### src/rtl/wb_pkg.sv
// Shared types and constants for the writeback arbiter and its channel FIFOs.
package wb_pkg;

  typedef struct packed {
    logic [4:0]  rd;
    logic [63:0] data;
  } wb_entry_t;

  localparam logic [4:0] XZR = 5'd31;
  localparam int WB_DEPTH_DEFAULT = 2;

  // Round-robin state names the channel that wins the next tie.
  typedef enum logic {
    RR_MEM_FIRST = 1'b0,
    RR_ALU_FIRST = 1'b1
  } rr_state_t;

  typedef enum logic [1:0] {
    GNT_NONE = 2'd0,
    GNT_ALU  = 2'd1,
    GNT_MEM  = 2'd2
  } grant_t;

endpackage

### src/rtl/wb_arbiter_if.sv
// Bus bundle between the ALU/load producers, the dispatch stage and the writeback arbiter.
interface wb_arbiter_if;

  logic        alu_valid;
  logic [4:0]  alu_rd;
  logic [63:0] alu_data;
  logic        alu_ready;

  logic        mem_valid;
  logic [4:0]  mem_rd;
  logic [63:0] mem_data;
  logic        mem_ready;

  logic        iss_valid;
  logic [4:0]  iss_rd;

  logic        we3;
  logic [4:0]  wa3;
  logic [63:0] wd3;
  logic [31:0] busy;

  modport slave (
    input  alu_valid, alu_rd, alu_data,
    input  mem_valid, mem_rd, mem_data,
    input  iss_valid, iss_rd,
    output alu_ready, mem_ready,
    output we3, wa3, wd3, busy
  );

  modport master (
    output alu_valid, alu_rd, alu_data,
    output mem_valid, mem_rd, mem_data,
    output iss_valid, iss_rd,
    input  alu_ready, mem_ready,
    input  we3, wa3, wd3, busy
  );

endinterface

### src/rtl/wb_fifo.sv
// Per-channel FIFO of writeback entries; ready depends only on pre-edge occupancy.
module wb_fifo
  import wb_pkg::*;
#(
  parameter int DEPTH = WB_DEPTH_DEFAULT
) (
  input  logic      clk,
  input  logic      reset,
  input  logic      i_push,
  input  wb_entry_t i_data,
  output logic      o_ready,
  input  logic      i_pop,
  output logic      o_empty,
  output wb_entry_t o_head
);

  localparam int AW = $clog2(DEPTH);

  wb_entry_t   r_mem [DEPTH];
  logic [AW:0] r_wr_ptr;
  logic [AW:0] r_rd_ptr;
  logic        w_full;
  logic        w_do_push;
  logic        w_do_pop;

  // Extra MSB separates full (MSBs differ) from empty (pointers equal).
  assign w_full    = (r_wr_ptr[AW] != r_rd_ptr[AW]) &&
                     (r_wr_ptr[AW-1:0] == r_rd_ptr[AW-1:0]);
  assign o_empty   = (r_wr_ptr == r_rd_ptr);
  assign o_ready   = !w_full;
  assign w_do_push = i_push && !w_full;
  assign w_do_pop  = i_pop && !o_empty;
  assign o_head    = r_mem[r_rd_ptr[AW-1:0]];

  always_ff @(posedge clk) begin
    if (w_do_push) begin
      r_mem[r_wr_ptr[AW-1:0]] <= i_data;
    end
  end

  always_ff @(posedge clk or negedge reset) begin
    if (!reset) begin
      r_wr_ptr <= '0;
      r_rd_ptr <= '0;
    end else begin
      if (w_do_push) r_wr_ptr <= r_wr_ptr + 1'b1;
      if (w_do_pop)  r_rd_ptr <= r_rd_ptr + 1'b1;
    end
  end

endmodule

### src/rtl/wb_arbiter.sv
// Merges ALU and load results onto the single register-file write port and
// tracks in-flight destination registers in a busy scoreboard.
module wb_arbiter
  import wb_pkg::*;
#(
  parameter int DEPTH = WB_DEPTH_DEFAULT
) (
  input  logic         clk,
  input  logic         reset,
  wb_arbiter_if.slave  bus
);

  wb_entry_t   w_alu_in;
  wb_entry_t   w_mem_in;
  wb_entry_t   w_alu_head;
  wb_entry_t   w_mem_head;
  wb_entry_t   w_sel;
  logic        w_alu_empty;
  logic        w_mem_empty;
  logic        w_alu_ready;
  logic        w_mem_ready;
  logic        w_we3_next;
  grant_t      w_grant;
  rr_state_t   r_rr_state;
  rr_state_t   w_rr_next;
  logic        r_we3;
  logic [4:0]  r_wa3;
  logic [63:0] r_wd3;
  logic [30:0] w_busy;

  assign w_alu_in = '{rd: bus.alu_rd, data: bus.alu_data};
  assign w_mem_in = '{rd: bus.mem_rd, data: bus.mem_data};

  wb_fifo #(.DEPTH(DEPTH)) u_alu_fifo (
    .clk     (clk),
    .reset   (reset),
    .i_push  (bus.alu_valid),
    .i_data  (w_alu_in),
    .o_ready (w_alu_ready),
    .i_pop   (w_grant == GNT_ALU),
    .o_empty (w_alu_empty),
    .o_head  (w_alu_head)
  );

  wb_fifo #(.DEPTH(DEPTH)) u_mem_fifo (
    .clk     (clk),
    .reset   (reset),
    .i_push  (bus.mem_valid),
    .i_data  (w_mem_in),
    .o_ready (w_mem_ready),
    .i_pop   (w_grant == GNT_MEM),
    .o_empty (w_mem_empty),
    .o_head  (w_mem_head)
  );

  always_ff @(posedge clk or negedge reset) begin
    if (!reset) r_rr_state <= RR_MEM_FIRST;
    else        r_rr_state <= w_rr_next;
  end

  // The channel just served loses the next tie.
  always_comb begin
    w_rr_next = r_rr_state;
    case (w_grant)
      GNT_ALU: w_rr_next = RR_MEM_FIRST;
      GNT_MEM: w_rr_next = RR_ALU_FIRST;
      default: w_rr_next = r_rr_state;
    endcase
  end

  always_comb begin
    w_grant = GNT_NONE;
    if (!w_alu_empty && !w_mem_empty) begin
      w_grant = (r_rr_state == RR_ALU_FIRST) ? GNT_ALU : GNT_MEM;
    end else if (!w_alu_empty) begin
      w_grant = GNT_ALU;
    end else if (!w_mem_empty) begin
      w_grant = GNT_MEM;
    end
  end

  assign w_sel      = (w_grant == GNT_ALU) ? w_alu_head : w_mem_head;
  assign w_we3_next = (w_grant != GNT_NONE) && (w_sel.rd != XZR);

  // XZR entries still load wa3/wd3 so the port shows what was discarded.
  always_ff @(posedge clk or negedge reset) begin
    if (!reset) begin
      r_we3 <= 1'b0;
      r_wa3 <= '0;
      r_wd3 <= '0;
    end else begin
      r_we3 <= w_we3_next;
      if (w_grant != GNT_NONE) begin
        r_wa3 <= w_sel.rd;
        r_wd3 <= w_sel.data;
      end
    end
  end

  for (genvar gi = 0; gi < 31; gi++) begin : g_busy
    logic r_bit;
    logic w_set;
    logic w_clr;

    assign w_set = bus.iss_valid && (bus.iss_rd == 5'(gi));
    assign w_clr = w_we3_next && (w_sel.rd == 5'(gi));

    always_ff @(posedge clk or negedge reset) begin
      if (!reset)     r_bit <= 1'b0;
      else if (w_set) r_bit <= 1'b1;
      else if (w_clr) r_bit <= 1'b0;
    end

    assign w_busy[gi] = r_bit;
  end

  assign bus.alu_ready = w_alu_ready;
  assign bus.mem_ready = w_mem_ready;
  assign bus.we3       = r_we3;
  assign bus.wa3       = r_wa3;
  assign bus.wd3       = r_wd3;
  assign bus.busy      = {1'b0, w_busy};

endmodule

### src/flat_wrapper.sv
// flat-port wrapper written by rule: the top's interface ports become plain ports
module wb_arbiter_flat import wb_pkg::*;
#(
  parameter int DEPTH = WB_DEPTH_DEFAULT
)
  (clk, reset, bus_alu_valid, bus_alu_rd, bus_alu_data, bus_mem_valid, bus_mem_rd, bus_mem_data, bus_iss_valid, bus_iss_rd, bus_alu_ready, bus_mem_ready, bus_we3, bus_wa3, bus_wd3, bus_busy);
  wb_arbiter_if bus_i ();
  input  logic clk;
  input  logic reset;
  input wire logic [$bits(bus_i.alu_valid)-1:0] bus_alu_valid;
  input wire logic [$bits(bus_i.alu_rd)-1:0] bus_alu_rd;
  input wire logic [$bits(bus_i.alu_data)-1:0] bus_alu_data;
  input wire logic [$bits(bus_i.mem_valid)-1:0] bus_mem_valid;
  input wire logic [$bits(bus_i.mem_rd)-1:0] bus_mem_rd;
  input wire logic [$bits(bus_i.mem_data)-1:0] bus_mem_data;
  input wire logic [$bits(bus_i.iss_valid)-1:0] bus_iss_valid;
  input wire logic [$bits(bus_i.iss_rd)-1:0] bus_iss_rd;
  output wire logic [$bits(bus_i.alu_ready)-1:0] bus_alu_ready;
  output wire logic [$bits(bus_i.mem_ready)-1:0] bus_mem_ready;
  output wire logic [$bits(bus_i.we3)-1:0] bus_we3;
  output wire logic [$bits(bus_i.wa3)-1:0] bus_wa3;
  output wire logic [$bits(bus_i.wd3)-1:0] bus_wd3;
  output wire logic [$bits(bus_i.busy)-1:0] bus_busy;
  assign bus_i.alu_valid = bus_alu_valid;
  assign bus_i.alu_rd = bus_alu_rd;
  assign bus_i.alu_data = bus_alu_data;
  assign bus_i.mem_valid = bus_mem_valid;
  assign bus_i.mem_rd = bus_mem_rd;
  assign bus_i.mem_data = bus_mem_data;
  assign bus_i.iss_valid = bus_iss_valid;
  assign bus_i.iss_rd = bus_iss_rd;
  assign bus_alu_ready = bus_i.alu_ready;
  assign bus_mem_ready = bus_i.mem_ready;
  assign bus_we3 = bus_i.we3;
  assign bus_wa3 = bus_i.wa3;
  assign bus_wd3 = bus_i.wd3;
  assign bus_busy = bus_i.busy;
  wb_arbiter #(.DEPTH(DEPTH)) u_core (.clk(clk), .reset(reset), .bus(bus_i));
endmodule
### config.mk
export PLATFORM = ihp-sg13g2
export DESIGN_NAME = wb_arbiter_flat
export DESIGN_NICKNAME = d
export VERILOG_FILES = /design/src/rtl/wb_pkg.sv /design/src/rtl/wb_arbiter_if.sv /design/src/rtl/wb_fifo.sv /design/src/rtl/wb_arbiter.sv /design/src/flat_wrapper.sv
export SDC_FILE = /design/constraint.sdc
export NUM_CORES = 1
export LEC_CHECK = 0
export ABC_AREA = 1
export BUFFER_PORTS_ARGS = -buffer_cell sg13g2_buf_2
export CELL_PAD_IN_SITES_DETAIL_PLACEMENT = 0
export CELL_PAD_IN_SITES_GLOBAL_PLACEMENT = 1
export CORE_MARGIN = 20
export CORE_UTILIZATION = 25
export CTS_CLUSTER_DIAMETER = 60
export CTS_CLUSTER_SIZE = 5
export DETAILED_ROUTE_END_ITERATION = 8
export GPL_ROUTABILITY_DRIVEN = 0
export GPL_TIMING_DRIVEN = 1
export PLACE_DENSITY_LB_ADDON = 0.12
export RECOVER_POWER = 100
export SYNTH_ARGS = -nofsm -noshare
export SYNTH_HDL_FRONTEND = slang
export SYNTH_SLANG_ARGS = --single-unit
### constraint.sdc
create_clock -name clk -period 4.1 [get_ports clk]
set_input_delay 0 -clock clk [delete_from_list [all_inputs] [get_ports clk]]
set_output_delay 0 -clock clk [all_outputs]
set_load 0.02 [all_outputs]
# ---- After elaboration in Yosys (flattened, before gate mapping)
# Memories as Yosys holds them, arrays and structs flattened.
# Cells that the tools add are included.
dict set report word_totals {
  reg_bits 110
  mem_bits_rw 276
  in_bits 148
  elab_cells 295
  n_memories 2
}
# name depth width rd rd_clocked_by_memory_dff write_ports line
set memory_table {}
lappend memory_table {u_core.u_alu_fifo.r_mem 2 69 1 0 1 wb_fifo.sv:19} ;# wb_entry_t r_mem [DEPTH];
lappend memory_table {u_core.u_mem_fifo.r_mem 2 69 1 0 1 wb_fifo.sv:19}
dict set report classes {
  add_sub_neg 4
  eq_ne 69
  mux 72
  reduce_logical 109
}
# op count
set op_table {}
lappend op_table {{== test 5 bit (second input constant)} 30}
lappend op_table {{== test 5 x 4 -> 1 bit (second input constant)} 16}
lappend op_table {{logical AND 1 bit} 70}
lappend op_table {{2-to-1 mux 69 bit} 1}
lappend op_table {{2-to-1 mux 1 bit} 66}
lappend op_table {{nonzero test 2 bit} 33}
lappend op_table {{== test 5 x 3 -> 1 bit (second input constant)} 8}
lappend op_table {{== test 5 x 2 -> 1 bit (second input constant)} 4}
lappend op_table {{== test 5 x 1 -> 1 bit (second input constant)} 2}
lappend op_table {{logical NOT 5 bit} 2}
lappend op_table {{adder 2 x 1 -> 2 bit (second input constant)} 4}
lappend op_table {{2-to-1 mux 2 bit} 4}
lappend op_table {{!= test 5 bit (second input constant)} 1}
lappend op_table {{== test 2 bit} 2}
lappend op_table {{logical NOT 1 bit} 4}
lappend op_table {{== test 1 bit} 2}
lappend op_table {{== test 2 x 1 -> 1 bit (second input constant)} 1}
lappend op_table {{== test 2 bit (second input constant)} 1}
lappend op_table {{!= test 1 bit} 2}
lappend op_table {{one-hot mux 1 bit (2 select lines)} 1}

# ---- Depth between registers and ports, before layout
# Gate-level depths: netlist of run 1.
dict set report depth {
  ltp_word 11
  ltp_mapped 16
  ltp_nobuf 12
}

# ---- Hierarchy
# Synthesis of run 1 repeated with hierarchy kept, for this count alone.
dict set report unflattened {
  cells_unflattened 2075
  hier_area_um2 34872.8
}
# mod n_inst cells_each area_per_inst_um2 seq_area_each_um2
set by_module_without_submodules {}
lappend by_module_without_submodules {wb_fifo 2 719 12742.5 6956.4}
lappend by_module_without_submodules {wb_arbiter 1 637 9387.7 4996.9}

# ---- Worst setup path before layout of run 1
# Ideal clock, no wire load.
dict set report synth_timing {
  kind {register -> register}
  from {register u_core.u_mem_fifo.r_rd_ptr[0]}
  to {register u_core.g_busy[20].r_bit}
  setup_time_ps 119
  arrival_ps 1235
  slack_ps 2746
  path_stages_with_launch 17
  n_path_buf 4
  period_less_slack_ps 1354
  path_cell_list {dfrbpq_1 > buf_8 > xnor2_1 > nand2_2 > nand2_2 > nand2_2 > buf_8 > nand2_2 > nand2_2 > nand2_2 > nor2_2 > nor2b_2 > buf_8 > buf_8 > nand3_1 > nand2_1 > nand2_1}
}
dict set report synth_via {
  elab_chain_len 10
  word_cells_on_any_way 15
  cone_classes {4 x eq/ne; 4 x mux; 6 x reduce/logical; 1 x memory}
}
# element line
set synth_rtl {}
lappend synth_rtl {{start, declared} wb_fifo.sv:21} ;# logic [AW:0] r_rd_ptr;
lappend synth_rtl {{start signal, assigned} wb_fifo.sv:47} ;# if (w_do_pop) r_rd_ptr <= r_rd_ptr + 1'b1;
lappend synth_rtl {{== test 2 bit} wb_fifo.sv:29} ;# assign o_empty = (r_wr_ptr == r_rd_ptr);
lappend synth_rtl {{2-to-1 mux 2 bit or logical NOT 1 bit (tied branches)} {wb_arbiter.sv:77, wb_arbiter.sv:73}}
lappend synth_rtl {{2-to-1 mux 2 bit or logical AND 1 bit (tied branches)} {wb_arbiter.sv:75, wb_arbiter.sv:73}}
lappend synth_rtl {{2-to-1 mux 2 bit} wb_arbiter.sv:73} ;# if (!w_alu_empty && !w_mem_empty) begin
lappend synth_rtl {{== test 2 x 1 -> 1 bit} wb_arbiter.sv:82} ;# assign w_sel = (w_grant == GNT_ALU) ? w_alu_head : w_mem_head;
lappend synth_rtl {{2-to-1 mux 69 bit} wb_arbiter.sv:82}
lappend synth_rtl {{!= test 5 bit} wb_arbiter.sv:83} ;# assign w_we3_next = (w_grant != GNT_NONE) && (w_sel.rd != XZR);
lappend synth_rtl {{logical AND 1 bit} wb_arbiter.sv:83}
lappend synth_rtl {{logical AND 1 bit *} wb_arbiter.sv:106} ;# assign w_clr = w_we3_next && (w_sel.rd == 5'(gi));
lappend synth_rtl {{nonzero test 2 bit (no line) *} n/a}
lappend synth_rtl {{end signal, assigned} wb_arbiter.sv:109} ;# if (!reset) r_bit <= 1'b0;
lappend synth_rtl {{end signal, assigned} wb_arbiter.sv:110} ;# else if (w_set) r_bit <= 1'b1;
lappend synth_rtl {{end signal, assigned} wb_arbiter.sv:111} ;# else if (w_clr) r_bit <= 1'b0;
lappend synth_rtl {{end, declared} wb_arbiter.sv:101} ;# logic r_bit;
# Every way passes the cells marked *; elsewhere a longest branch is shown, timed or not.
# A chain may end at the register's enable or synchronous reset.

# ---- Final worst setup path of run 1
dict set report layout_timing {
  from {register u_core.u_alu_fifo.r_wr_ptr[1]}
  to {register u_core.g_busy[20].r_bit}
}
dict set report layout_via {
  elab_chain_len 10
  word_cells_on_any_way 13
  cone_classes {4 x eq/ne; 3 x mux; 6 x reduce/logical}
}
# element line
set layout_rtl {}
lappend layout_rtl {{start, declared} wb_fifo.sv:20} ;# logic [AW:0] r_wr_ptr;
lappend layout_rtl {{start signal, assigned} wb_fifo.sv:46} ;# if (w_do_push) r_wr_ptr <= r_wr_ptr + 1'b1;
lappend layout_rtl {{== test 2 bit *} wb_fifo.sv:29}
lappend layout_rtl {{logical NOT 1 bit} wb_arbiter.sv:73}
lappend layout_rtl {{logical AND 1 bit} wb_arbiter.sv:73}
lappend layout_rtl {{2-to-1 mux 2 bit *} wb_arbiter.sv:73}
lappend layout_rtl {{== test 2 x 1 -> 1 bit} wb_arbiter.sv:82}
lappend layout_rtl {{2-to-1 mux 69 bit} wb_arbiter.sv:82}
lappend layout_rtl {{!= test 5 bit} wb_arbiter.sv:83}
lappend layout_rtl {{logical AND 1 bit} wb_arbiter.sv:83}
lappend layout_rtl {{logical AND 1 bit *} wb_arbiter.sv:106}
lappend layout_rtl {{nonzero test 2 bit (no line) *} n/a}
# Marks and branches as above.

==> summary.md, run 1 <==
| Metric | Value |
|---|---|
| Number of global-route vias before repair | between 15000 and 20000 |
| Cell with the most instances on the worst path | nand2_1 |
| Wl on Metal2 | between 40 and 50 mm |
| Max_cap viols | 0 |
| Core area | about 130000 sq um |
| Avg Inst Size Synth | approximately 17 sq um |
| Setup ws final | ~1.9 ns |
| R2R Path Start | u_core.u_alu_fifo.r_wr_ptr[1]$_DFFE_PN0P_ |
| Maximum vdd drop | 6.32 mV |
| CP peak stage delay | roughly 0.26 ns |
| Synth-to-layout area growth | 37.4% |
| HP Class | in2reg |
| LEAKAGE | 5380 nW |
| Simple-Gate Fraction of Synth Area | between 10 and 15% |
| Worst-path fanout max | 8 |
| Pwr dens | ~450 nW/um^2 |
| Commonest non-fill, non-tap cell in the layout | dfrbpq_1 |
| First-pass GRT wire length | approximately 120 mm |
| Post-Syn Area | ~32000 sq um |
| Later-pin clock latency in the skew report | 0.34 ns |
| Setup crit end | u_core.g_busy[20].r_bit$_DFFE_PN0P_ |
| Endpoints failing hold | 0 |
| Worst Setup End Kind | flip-flop |
| Crit path time final | approximately 2.2 ns |
| Skew final | around 0.0076 ns |
| Worst path slowest cell | nand2_1 |
| Cell total after placement | 2490 |
| F_max | between 400 and 500 MHz |
| Share of the yosys chip area belonging to registers | 59.1% |
| Num CTS Buffers | 101 |
| Iter 0 DRT Violations | between 500 and 600 |
| Crit. Startpoint | u_core.u_alu_fifo.r_wr_ptr[1]$_DFFE_PN0P_ |
| Yosys warns | 1 |
| Failing checks | max-fanout violations |
| I/O Buffers | 250 |
| Die area | approximately 160000 sq um |
| Total grt overflow | 0 |
| Nets | between 2000 and 3000 |
| Compound-Gate Fraction of Synth Area | roughly 14% |
| Wire length on Metal3 | ~37 mm |
| Instance count of the mapped netlist | a little under 2000 |
| Required time of the worst setup path | between 4 and 5 ns |
| DP Worst Slack | around 2.0 ns |
| CTS sink count | 386 |
| Hold slack final | between 0.2 and 0.25 ns |
| Final count of negative-setup-slack endpoints | 0 |
| WS Path Type | reg2reg |
| Initial antenna violation count | 2 |
| Period utilisation layout | around 53% |
| RSZ-0062 raised after global routing | no |
| WP data arrival | 2.39 ns |
| Largest family of logic cells by synthesized area | compound AO/OA/AOI/OAI gates |
| Detailed Route WL | 79.7 mm |
| Largest cells by area after synthesis | dfrbpq_1 59%, o21ai_1 9.2%, nand2_1 5.7% |
| Fin cells | around 2800 |
| Clk pin slew, worst setup/hold paths | ~0.020 ns |
| Post-Route Setup TNS | 0 ns |
| #FFs+latches synth | 386 |
| Grt Metal3 use | between 10% and 20% |
| Most Used Layer, Global Route | Metal2 |
| Reg2reg end | u_core.g_busy[20].r_bit$_DFFE_PN0P_ |
| Metal4 usage | 0% |
| Multiplexer share of the synthesized area | 4.19% |
| Metal4 wire length | approximately 350 microns |
| HPWL after DPL | 63.4 mm |
| Commonest cells after routing, fill and taps aside | 386 x dfrbpq_1, 326 x o21ai_1, 290 x buf_1 |
| Die W | 398 microns |
| Largest net degree at the start of global routing | 17 |
| H-tree depth | 4 |
| DRT Pass-1 Iters | 4 |
| Pins Over Slew Limit | 0 |
| Initial Util | between 20 and 30% |
| Vias | around 14000 |
| # Taps | 0 |
| Status | finished, violations left |
| Routed vias/inst | between 5 and 6 |
| Synth top area share | 59.1% |
| Global Route Usage Sum | 6.63% |
| Die span in y | around 400 microns |
| Root Buffer | buf_16 |
| Worst reg2reg path depth | 13 |
| Remaining antenna violation count after routing | 0 |
| Max-fanout violation count | 1 |
| CP cell instances | xnor2_1, nand2_1, nand2_1, buf_1, nand2b_1, nand2_1, nand2_1, nor2_1, nor2b_1, buf_1, nand3_1, nand2_1, nand2_1 |
| Reg2reg setup slack | about 1.9 ns |
| DR WL/cell | approximately 29 microns |
| XOR/XNOR Fraction of Synth Area | 0.453% |
| Synth area leader | dfrbpq_1 |
| Worst-Margin Slew | around 0.52 ns |
| Startpoint types | flip-flop |
| CTS tree | done |
| CTS Buffer Depth | 3 |
| Synth unique cells | 28 |
| Placement row count | slightly above 90 |
| Share of layout cells above drive strength 1 | about 10% |
| Ports | around 250 |
| Worst rel slew slack | 79.4% |
| Metal2 usage | between 10% and 20% |
| Remaining routing DRC violations | 0 |
## report_power, final
part,internal [mW],switching (mW)
registers,7.83,0.595
logic,2.13,3.70
clock network,4.04,1.55
## registers in the layout, summed over array words and instances, names as in the netlist
| signal | cells |
|---|---|
| u_core.g_busy.r_bit | 31 |
| u_core.bus.wa3 | 5 |
| u_core.u_mem_fifo.r_rd_ptr | 2 |
| u_core.u_alu_fifo.r_mem | 138 |
| u_core.bus.wd3 | 64 |
| u_core.u_alu_fifo.r_rd_ptr | 2 |
| u_core.bus.we3 | 1 |
| u_core.u_mem_fifo.r_wr_ptr | 2 |
| u_core.u_mem_fifo.r_mem | 138 |
| u_core.r_rr_state | 1 |
| u_core.u_alu_fifo.r_wr_ptr | 2 |
## synth_stat cells (all sizes together)
library cell,count
a21o,7
a21oi,174
a22oi,1
and2,4
and3,1
buf,156
dfrbpq,386
inv,209
mux2,74
nand2,266
nand2b,57
nand3,58
nor2,190
nor2b,4
nor3,10
o21ai,326
tiehi,1
tielo,1
xnor2,7
xor2,3
## cells by family (layout without fill, tap and decap cells)
family | count (synthesis) | count (layout)
DFF | 386 | 386
other | 2 | 278
xor gates and xnor gates | 10 | 10
buffers and inverters | 365 | 932
and+or+nand+nor | 590 | 590
AOI/OAI and AO/OA | 508 | 508
muxes | 74 | 74
## worst max-delay path, delay by kind of cell, from the launching register on
| family | cells | cell delay, ns |
|---|---|---|
| and+or+nand+nor | 10 | 1.29 |
| buffers and inverters | 2 | 0.45 |
| DFF | 1 | 0.19 |
| xor gates and xnor gates | 1 | 0.11 |
## area by class of cell
class | instances | area [sq um]
fillers | 8212 | 81700
multi-input cells | 1182 | 10700
inverters | 209 | 1140
tie cells | 277 | 2010
diodes | 1 | 5.44
clock buffers | 115 | 5170
flip-flops and latches | 386 | 18900
clock inverters | 21 | 127
repair buffers | 587 | 5890
## worst min-delay path by stage
stage | from | to | slack, ns | cells past startpoint
after CTS | bus_mem_data[60] | u_core.u_mem_fifo.r_mem[1][60]$_DFFE_PP_ | 0.14 | 4
final | bus_alu_data[1] | u_core.u_alu_fifo.r_mem[1][1]$_DFFE_PP_ | 0.21 | 4
after floorplan | reset | u_core.bus.wa3[0]$_DFFE_PN0P_ | 0.1 | 0
after detailed placement | bus_alu_data[1] | u_core.u_alu_fifo.r_mem[1][1]$_DFFE_PP_ | 0.18 | 3
after global routing | bus_mem_data[60] | u_core.u_mem_fifo.r_mem[1][60]$_DFFE_PP_ | 0.16 | 4
after global placement | bus_mem_data[62] | u_core.u_mem_fifo.r_mem[1][62]$_DFFE_PP_ | 0.18 | 3
## stage by stage
stage | total power [mW] | util (%) | cell area [sq um]
floorplan | 12.4 | - | 34000
global placement | 14.5 | 29.0 | 36400
detailed placement | 14.5 | 29.0 | 36400
CTS | 20.3 | 35.1 | 44200
global route | 21.2 | 35.0 | 44000
finish | 19.8 | 35.0 | 44000
## what timing repair did
action,in CTS,in global routing
endpoints found under the hold margin,312,0
setup buffers,0,0
resized for setup,0,0
hold buffers,151,0
## metal layers
layer   vias up  part of all wire, %
Metal2     6467                   54
Metal4        2                 0.44
Metal3       58                   46
Metal1     7934                    -
Metal5        -                0.018
No activity file was read; power rests on OpenSTA's default activity.
==> run 2, diff against run 1 <==
==> constraint.sdc (replaced) <==
create_clock -name clk -period 2.2 [get_ports clk]
set_input_delay 0 -clock clk [delete_from_list [all_inputs] [get_ports clk]]
set_output_delay 0 -clock clk [all_outputs]
set_load 0.02 [all_outputs]
==> summary.md, run 2 (synthesized netlist as in run 1, its figures left out) <==
| Metric | Value |
|---|---|
| Status | finished, violations left |
| Failing checks | max-fanout violations |
| LEAKAGE | 5380 nW (about the same) |
| I/O Buffers | 250 (unchanged) |
| Worst path slowest cell | buf_1 |
| Initial Util | 25.5% (unchanged) |
| Placement row count | 93 (unchanged) |
| Fin cells | 2806 (+1.0%) |
| Detailed Route WL | 80.5 mm (+0.99%) |
| Number of global-route vias before repair | 15897 (-1.5%) |
| Maximum vdd drop | 10.1 mV (+60%) |
| Synth-to-layout area growth | 38.1% |
| Hold slack final | 0.213 ns (+0.00251 ns) |
| Iter 0 DRT Violations | 360 (-31%) |
| Pins Over Slew Limit | 0 (unchanged) |
| HP Class | in2reg |
| Skew final | 0.00490 ns (-0.00275 ns) |
| Die area | 158000 sq um (unchanged) |
| H-tree depth | 4 (unchanged) |
| Max_cap viols | 0 (unchanged) |
| WS Path Type | reg2reg |
| Final count of negative-setup-slack endpoints | 0 (unchanged) |
| Pwr dens | 841 nW/um^2 (+86%) |
| CP top delay family | buffers and inverters |
| DRT Pass-1 Iters | 4 (unchanged) |
| Layout fillers | 8175 (-0.45%) |
| Ports | 252 (unchanged) |
| Startpoint types | flip-flop |
| Cell total after placement | 2521 (+1.2%) |
| Commonest non-fill, non-tap cell in the layout | dfrbpq_1 |
| Die span in y | 398 microns (unchanged) |
| Clk pin slew, worst setup/hold paths | 0.02 ns (about the same) |
| Share of layout cells above drive strength 1 | 10.2% (-0.066 points) |
| Remaining routing DRC violations | 0 (unchanged) |
| WP data arrival | 2.04 ns (-0.35 ns) |
| Worst-path fanout max | 8 (unchanged) |
| Root Buffer | buf_16 |
| Period utilisation layout | 83.0% (+30 points) |
| CP peak stage delay | 0.24 ns (-0.02 ns) |
| Later-pin clock latency in the skew report | 0.34 ns (about the same) |
| Core area | 126000 sq um (unchanged) |
| Metal4 usage | 0% (unchanged) |
| Routed vias/inst | 5.23 (+0.45%) |
| Largest net degree at the start of global routing | 17 (unchanged) |
| DR WL/cell | 28.7 microns (about the same) |
| CP cell instances | xnor2_1, nand2_1, nand2_2, nand2_1, inv_1, buf_8, buf_1, buf_1, o21ai_1, nand3_1, o21ai_1 |
| First-pass GRT wire length | 119 mm (+0.35%) |
| Worst rel slew slack | 83.2% (+3.7 points) |
| Vias | 14672 (+1.5%) |
| Max-fanout violation count | 1 (unchanged) |
| Power Total | 37.2 mW (+87%) |
| F_max | 548 MHz (+19%) |
| HPWL after DPL | 63.8 mm (+0.65%) |
| Metal2 usage | 15.6% (-0.22 points) |
| Endpoints failing hold | 0 (unchanged) |
| Num CTS Buffers | 99 (-2.0%) |
| Required time of the worst setup path | 2.42 ns (-1.90 ns) |
| Crit path time final | 1.83 ns (-0.338 ns) |
| Total grt overflow | 0 (unchanged) |
| Worst Setup End Kind | flip-flop |
| Post-Route Setup TNS | 0 ns (unchanged) |
| Nets | 2923 (+1.1%) |
| Global Route Usage Sum | 6.64% (+0.014 points) |
| RSZ-0062 raised after global routing | no |
| Commonest cells after routing, fill and taps aside | 386 x dfrbpq_1, 326 x o21ai_1, 317 x buf_1 |
| Most Used Layer, Global Route | Metal2 |
| Die W | 398 microns (unchanged) |
| CTS sink count | 386 (unchanged) |
| CP bufs+invs | 4 (+2) |
| CTS Buffer Depth | 3 (unchanged) |
| Grt Metal3 use | 11.4% (+0.22 points) |
| Initial antenna violation count | 3 (+1) |
| CTS tree | done |
| Setup Buffers After CTS | 0 (unchanged) |
| # Taps | 0 (unchanged) |
| Worst-Margin Slew | 0.422 ns (-0.0935 ns) |
| Remaining antenna violation count after routing | 0 (unchanged) |
run 2: cell types whose count changed in the layout (fill, tap and decap cells not counted):
cell	change
nor2_1	-1
nor2b_1	-1
buf_1	+27
buf_2	+3
nor2b_2	+1
inv_2	-5
buf_8	+1
dlygate4sd3_1	+2
nor2_2	+1
run 2: where the power goes:
group / switching (mW) / internal (mW)
Sequential: 1.07 / 14.6
Combinational: 7.05 / 4.11
Clock: 2.86 / 7.51
Total: 11.0 / 26.2
run 2: through the flow:
stage / utilization [%] / worst slack (ns) / area [sq um]
3_5_place_dp: 29.2 / 0.351 / 36800
5_1_grt: 35.2 / 0.138 / 44200
3_3_place_gp: 29.2 / 0.367 / 36800
2_1_floorplan: - / 0.846 / 34000
4_1_cts: 35.4 / 0.354 / 44500
6_report: 35.2 / 0.375 / 44200
run 2: layer usage:
metal / up-vias / routed length (microns)
Metal1: 8006 / -
Metal2: 6607 / 42600
Metal3: 55 / 37600
Metal4: 4 / 296
Metal5: - / 28
run 2: worst paths after layout:
check | start | end | slack, ns | cells after the start
worst max-delay path | u_core.u_mem_fifo.r_rd_ptr[0]$_DFFE_PN0P_ | u_core.bus.wd3[46]$_DFFE_PN0P_ | 0.37 | 11
worst min-delay path | bus_mem_data[60] | u_core.u_mem_fifo.r_mem[1][60]$_DFFE_PP_ | 0.21 | 4
worst max register to register | u_core.u_mem_fifo.r_rd_ptr[0]$_DFFE_PN0P_ | u_core.bus.wd3[46]$_DFFE_PN0P_ | 0.37 | 11
worst min register to register | u_core.u_alu_fifo.r_rd_ptr[1]$_DFFE_PN0P_ | u_core.u_alu_fifo.r_rd_ptr[1]$_DFFE_PN0P_ | 0.28 | 1
max in group asynchronous | reset | u_core.bus.wd3[60]$_DFFE_PN0P_ | 0.95 | 5
min in group asynchronous | reset | u_core.bus.wd3[38]$_DFFE_PN0P_ | 0.49 | 2
run 2: final cells by class:
class,count,area (sq um),share of cell area [%]
multi-input cells,1182,10700,24.2
clock inverters,16,90.7,0.205
tie cells,277,2010,4.55
clock buffers,115,5170,11.7
flip-flops and latches,386,18900,42.8
inverters,209,1140,2.59
repair buffers,620,6170,14.0
diodes,1,5.44,0.0123
run 2: timing repair:
action / in CTS / in global routing
gates resized for setup: 0 / 0
endpoints found under the hold margin: 310 / 0
hold buffers: 153 / 0
run 2: worst reg2reg max path, stage by stage, from the launching register on:
cell	delay [ns]
dfrbpq_1	0.21
xnor2_1	0.15
nand2_1	0.12
nand2_2	0.09
nand2_1	0.21
inv_1	0.13
buf_8	0.12
buf_1	0.20
buf_1	0.24
o21ai_1	0.14
nand3_1	0.06
o21ai_1	0.04
==> run 3, diff against run 2 <==
==> constraint.sdc (replaced) <==
create_clock -name clk -period 1.8 [get_ports clk]
set_input_delay 0 -clock clk [delete_from_list [all_inputs] [get_ports clk]]
set_output_delay 0 -clock clk [all_outputs]
set_load 0.02 [all_outputs]
==> summary.md, run 3 (synthesized netlist as in run 1, its figures left out) <==
| Metric | Value |
|---|---|
| Switching Power | 13.5 mW (+23%) |
| Share of layout cells above drive strength 1 | 11.0% (+0.81 points) |
| Crit path time final | approximately 1.6 ns |
| Maximum vdd drop | 24.9 mV (+150%) |
| Pins Over Slew Limit | 0 (unchanged) |
| Pwr dens | 1030 nW/um^2 (+23%) |
| F_max | 619 MHz |
| Commonest non-fill, non-tap cell in the layout | dfrbpq_1 |
| Later-pin clock latency in the skew report | 0.35 ns (about the same) |
| Global Route Usage Sum | 6.70% (+0.055 points) |
| Worst-path fanout max | 3 (-5) |
| Required time of the worst setup path | 2.03 ns (-0.39 ns) |
| Die span in y | 398 microns (unchanged) |
| Fin cells | 2818 (+0.43%) |
| Period utilisation layout | 89.7% |
| DR WL/cell | 28.7 microns (about the same) |
| I/O Buffers | 250 (unchanged) |
| Initial Util | 25.5% (unchanged) |
| Post-Route Setup TNS | 0 ns (unchanged) |
| Startpoint types | input port |
| Die W | 398 microns (unchanged) |
| Remaining routing DRC violations | 0 (unchanged) |
| CTS sink count | 386 (unchanged) |
| Die area | 158000 sq um (unchanged) |
| Max_cap viols | 0 (unchanged) |
| Commonest cells after routing, fill and taps aside | 386 x dfrbpq_1, 326 x o21ai_1, 305 x buf_1 |
| DRT Pass-1 Iters | 4 (unchanged) |
| Worst-Margin Slew | 0.423 ns (+0.000225 ns) |
| Detailed Route WL | 80.8 mm (+0.46%) |
| Max-fanout violation count | 1 (unchanged) |
| Iter 0 DRT Violations | 372 (+3.3%) |
| Remaining antenna violation count after routing | 0 (unchanged) |
| Placement row count | 93 (unchanged) |
| Failing checks | max-fanout violations |
| Initial antenna violation count | 4 (+1) |
| Total grt overflow | 0 (unchanged) |
| Worst rel slew slack | 83.1% (about the same) |
| WS Path Type | in2reg |
| Reg area | 18900 sq um (unchanged) |
| Internal power | 32.4 mW (+23%) |
| Part of the power in registers | 41.8% (-0.3 points) |
| Hold slack final | 0.203 ns (-0.00989 ns) |
| Worst reg2reg path depth | 12 (+1) |
| Metal4 wire length | 540 microns (+82%) |
| R2R Path Start | u_core.u_alu_fifo.r_rd_ptr[0]$_DFFE_PN0P_ |
| CTS tree | done |
| CTS Buffer Depth | 3 (unchanged) |
| Final count of negative-setup-slack endpoints | 0 (unchanged) |
| First-pass GRT wire length | 120 mm (+0.58%) |
| Synth-to-layout area growth | 38.9% |
| Comb power frac | 30.2% (+0.2 points) |
| Ports | 252 (unchanged) |
| Reg2reg setup slack | 0.19 ns (-0.18 ns) |
| Root Buffer | buf_16 |
| Clk pin slew, worst setup/hold paths | 0.02 ns (about the same) |
| Cell total after placement | 2529 (+0.32%) |
| Part of the power in the clock network | 28.0% (about the same) |
| # Taps | 0 (unchanged) |
| Vias | 14634 (-0.26%) |
| Wl on Metal2 | 42.7 mm (+0.37%) |
| Num CTS Buffers | 101 (+2.0%) |
| Status | finished, violations left |
| RSZ-0062 raised after global routing | no |
| WP data arrival | 1.85 ns (-0.19 ns) |
| Worst Setup End Kind | flip-flop |
| Core area | 126000 sq um (unchanged) |
| Skew final | 0.0137 ns (+0.00877 ns) |
| Reg2reg end | u_core.g_busy[18].r_bit$_DFFE_PN0P_ |
| Nets | 2933 (+0.34%) |
| Wire length on Metal3 | 37.5 mm (about the same) |
| Endpoints failing hold | 0 (unchanged) |
| Largest net degree at the start of global routing | 17 (unchanged) |
| Routed vias/inst | 5.19 (-0.68%) |
| Number of global-route vias before repair | 16020 (+0.77%) |
| Multi-input gate area | 10700 sq um (unchanged) |
| Layout fillers | 8173 (-0.024%) |
| H-tree depth | 4 (unchanged) |
| Final Util | 35.4% (+0.19 points) |
| Switching part of the total | 29.4% (-0.12 points) |
| HPWL after DPL | 64.1 mm (+0.50%) |
| HP Class | in2async |
| LEAKAGE | 5370 nW (-0.20%) |
[run 3: cell types whose count changed in the layout (fill, tap and decap cells not counted), sizes merged]
cell  previous run  this run
buf            582       592
inv            225       227
[run 3: worst max-delay path by stage]
| stage | to | slack [ns] | cells after the start | from |
|---|---|---|---|---|
| 3_5_place_dp | u_core.g_busy[18].r_bit$_DFFE_PN0P_ | 0.13 | 12 | u_core.u_alu_fifo.r_rd_ptr[0]$_DFFE_PN0P_ |
| 5_1_grt | u_core.bus.wd3[27]$_DFFE_PN0P_ | 0.001 | 12 | u_core.u_mem_fifo.r_wr_ptr[1]$_DFFE_PN0P_ |
| 2_1_floorplan | u_core.g_busy[20].r_bit$_DFFE_PN0P_ | 0.45 | 16 | u_core.u_mem_fifo.r_rd_ptr[0]$_DFFE_PN0P_ |
| 3_3_place_gp | u_core.bus.wd3[8]$_DFFE_PN0P_ | 0.17 | 10 | u_core.u_alu_fifo.r_wr_ptr[1]$_DFFE_PN0P_ |
| 4_1_cts | u_core.bus.wd3[12]$_DFFE_PN0P_ | 0.15 | 6 | u_core.u_mem_fifo.r_rd_ptr[0]$_DFFE_PN0P_ |
| 6_report | u_core.g_busy[27].r_bit$_DFFE_PN0P_ | 0.18 | 9 | bus_iss_rd[4] |
[run 3: critical path: stages]
cell and delay, ns:
dlygate4sd3_1 0.35, buf_2 0.08, nand2_1 0.04, dlygate4sd3_1 0.39, nor3_1 0.08, dlygate4sd3_1 0.42
nand2_1 0.05, dlygate4sd3_1 0.40, nand2_1 0.04
[run 3: power groups by stage]
stage | clock network [mW] | registers, mW | logic, mW
final | 12.8 | 19.1 | 13.8
after global routing | 13.4 | 19.5 | 16.0
after CTS | 13.0 | 19.2 | 14.6
after detailed placement | 0 | 19.3 | 14.4
after global placement | 0 | 19.2 | 14.3
after floorplan | 0 | 19.2 | 8.97
[run 3: cell type report]
cell class,instances,share of cell area (%)
Antenna cell,1,0.0122
Multi-Input combinational cell,1182,24.1
Tie cell,277,4.52
Inverter,209,2.58
Timing Repair Buffer,628,14.3
Clock buffer,117,11.7
Sequential cell,386,42.5
Clock inverter,18,0.237
[run 3: stage by stage]
stage          setup slack (ns)  total power, mW  cell area, sq um
2_1_floorplan             0.446             28.2             34000
3_3_place_gp              0.171             33.6             36900
3_5_place_dp              0.132             33.6             36900
4_1_cts                   0.147             46.9             44700
5_1_grt                 0.00133             48.9             44500
6_report                  0.185             45.8             44500
[run 3: layer usage]
layer   global-route usage, %  up-vias  part of all wire [%]
Metal1                      -     8035                     -
Metal2                   15.7     6512                    53
Metal3                   11.5       83                    46
Metal4                      0        4                  0.67
Metal5                      0        -                 0.035
[run 3: timing repair]
action,4_1_cts,5_1_grt
setup buffers,0,0
setup endpoints to repair,0,1
hold buffers,153,0
endpoints found under the hold margin,310,0
gates resized for setup,0,0
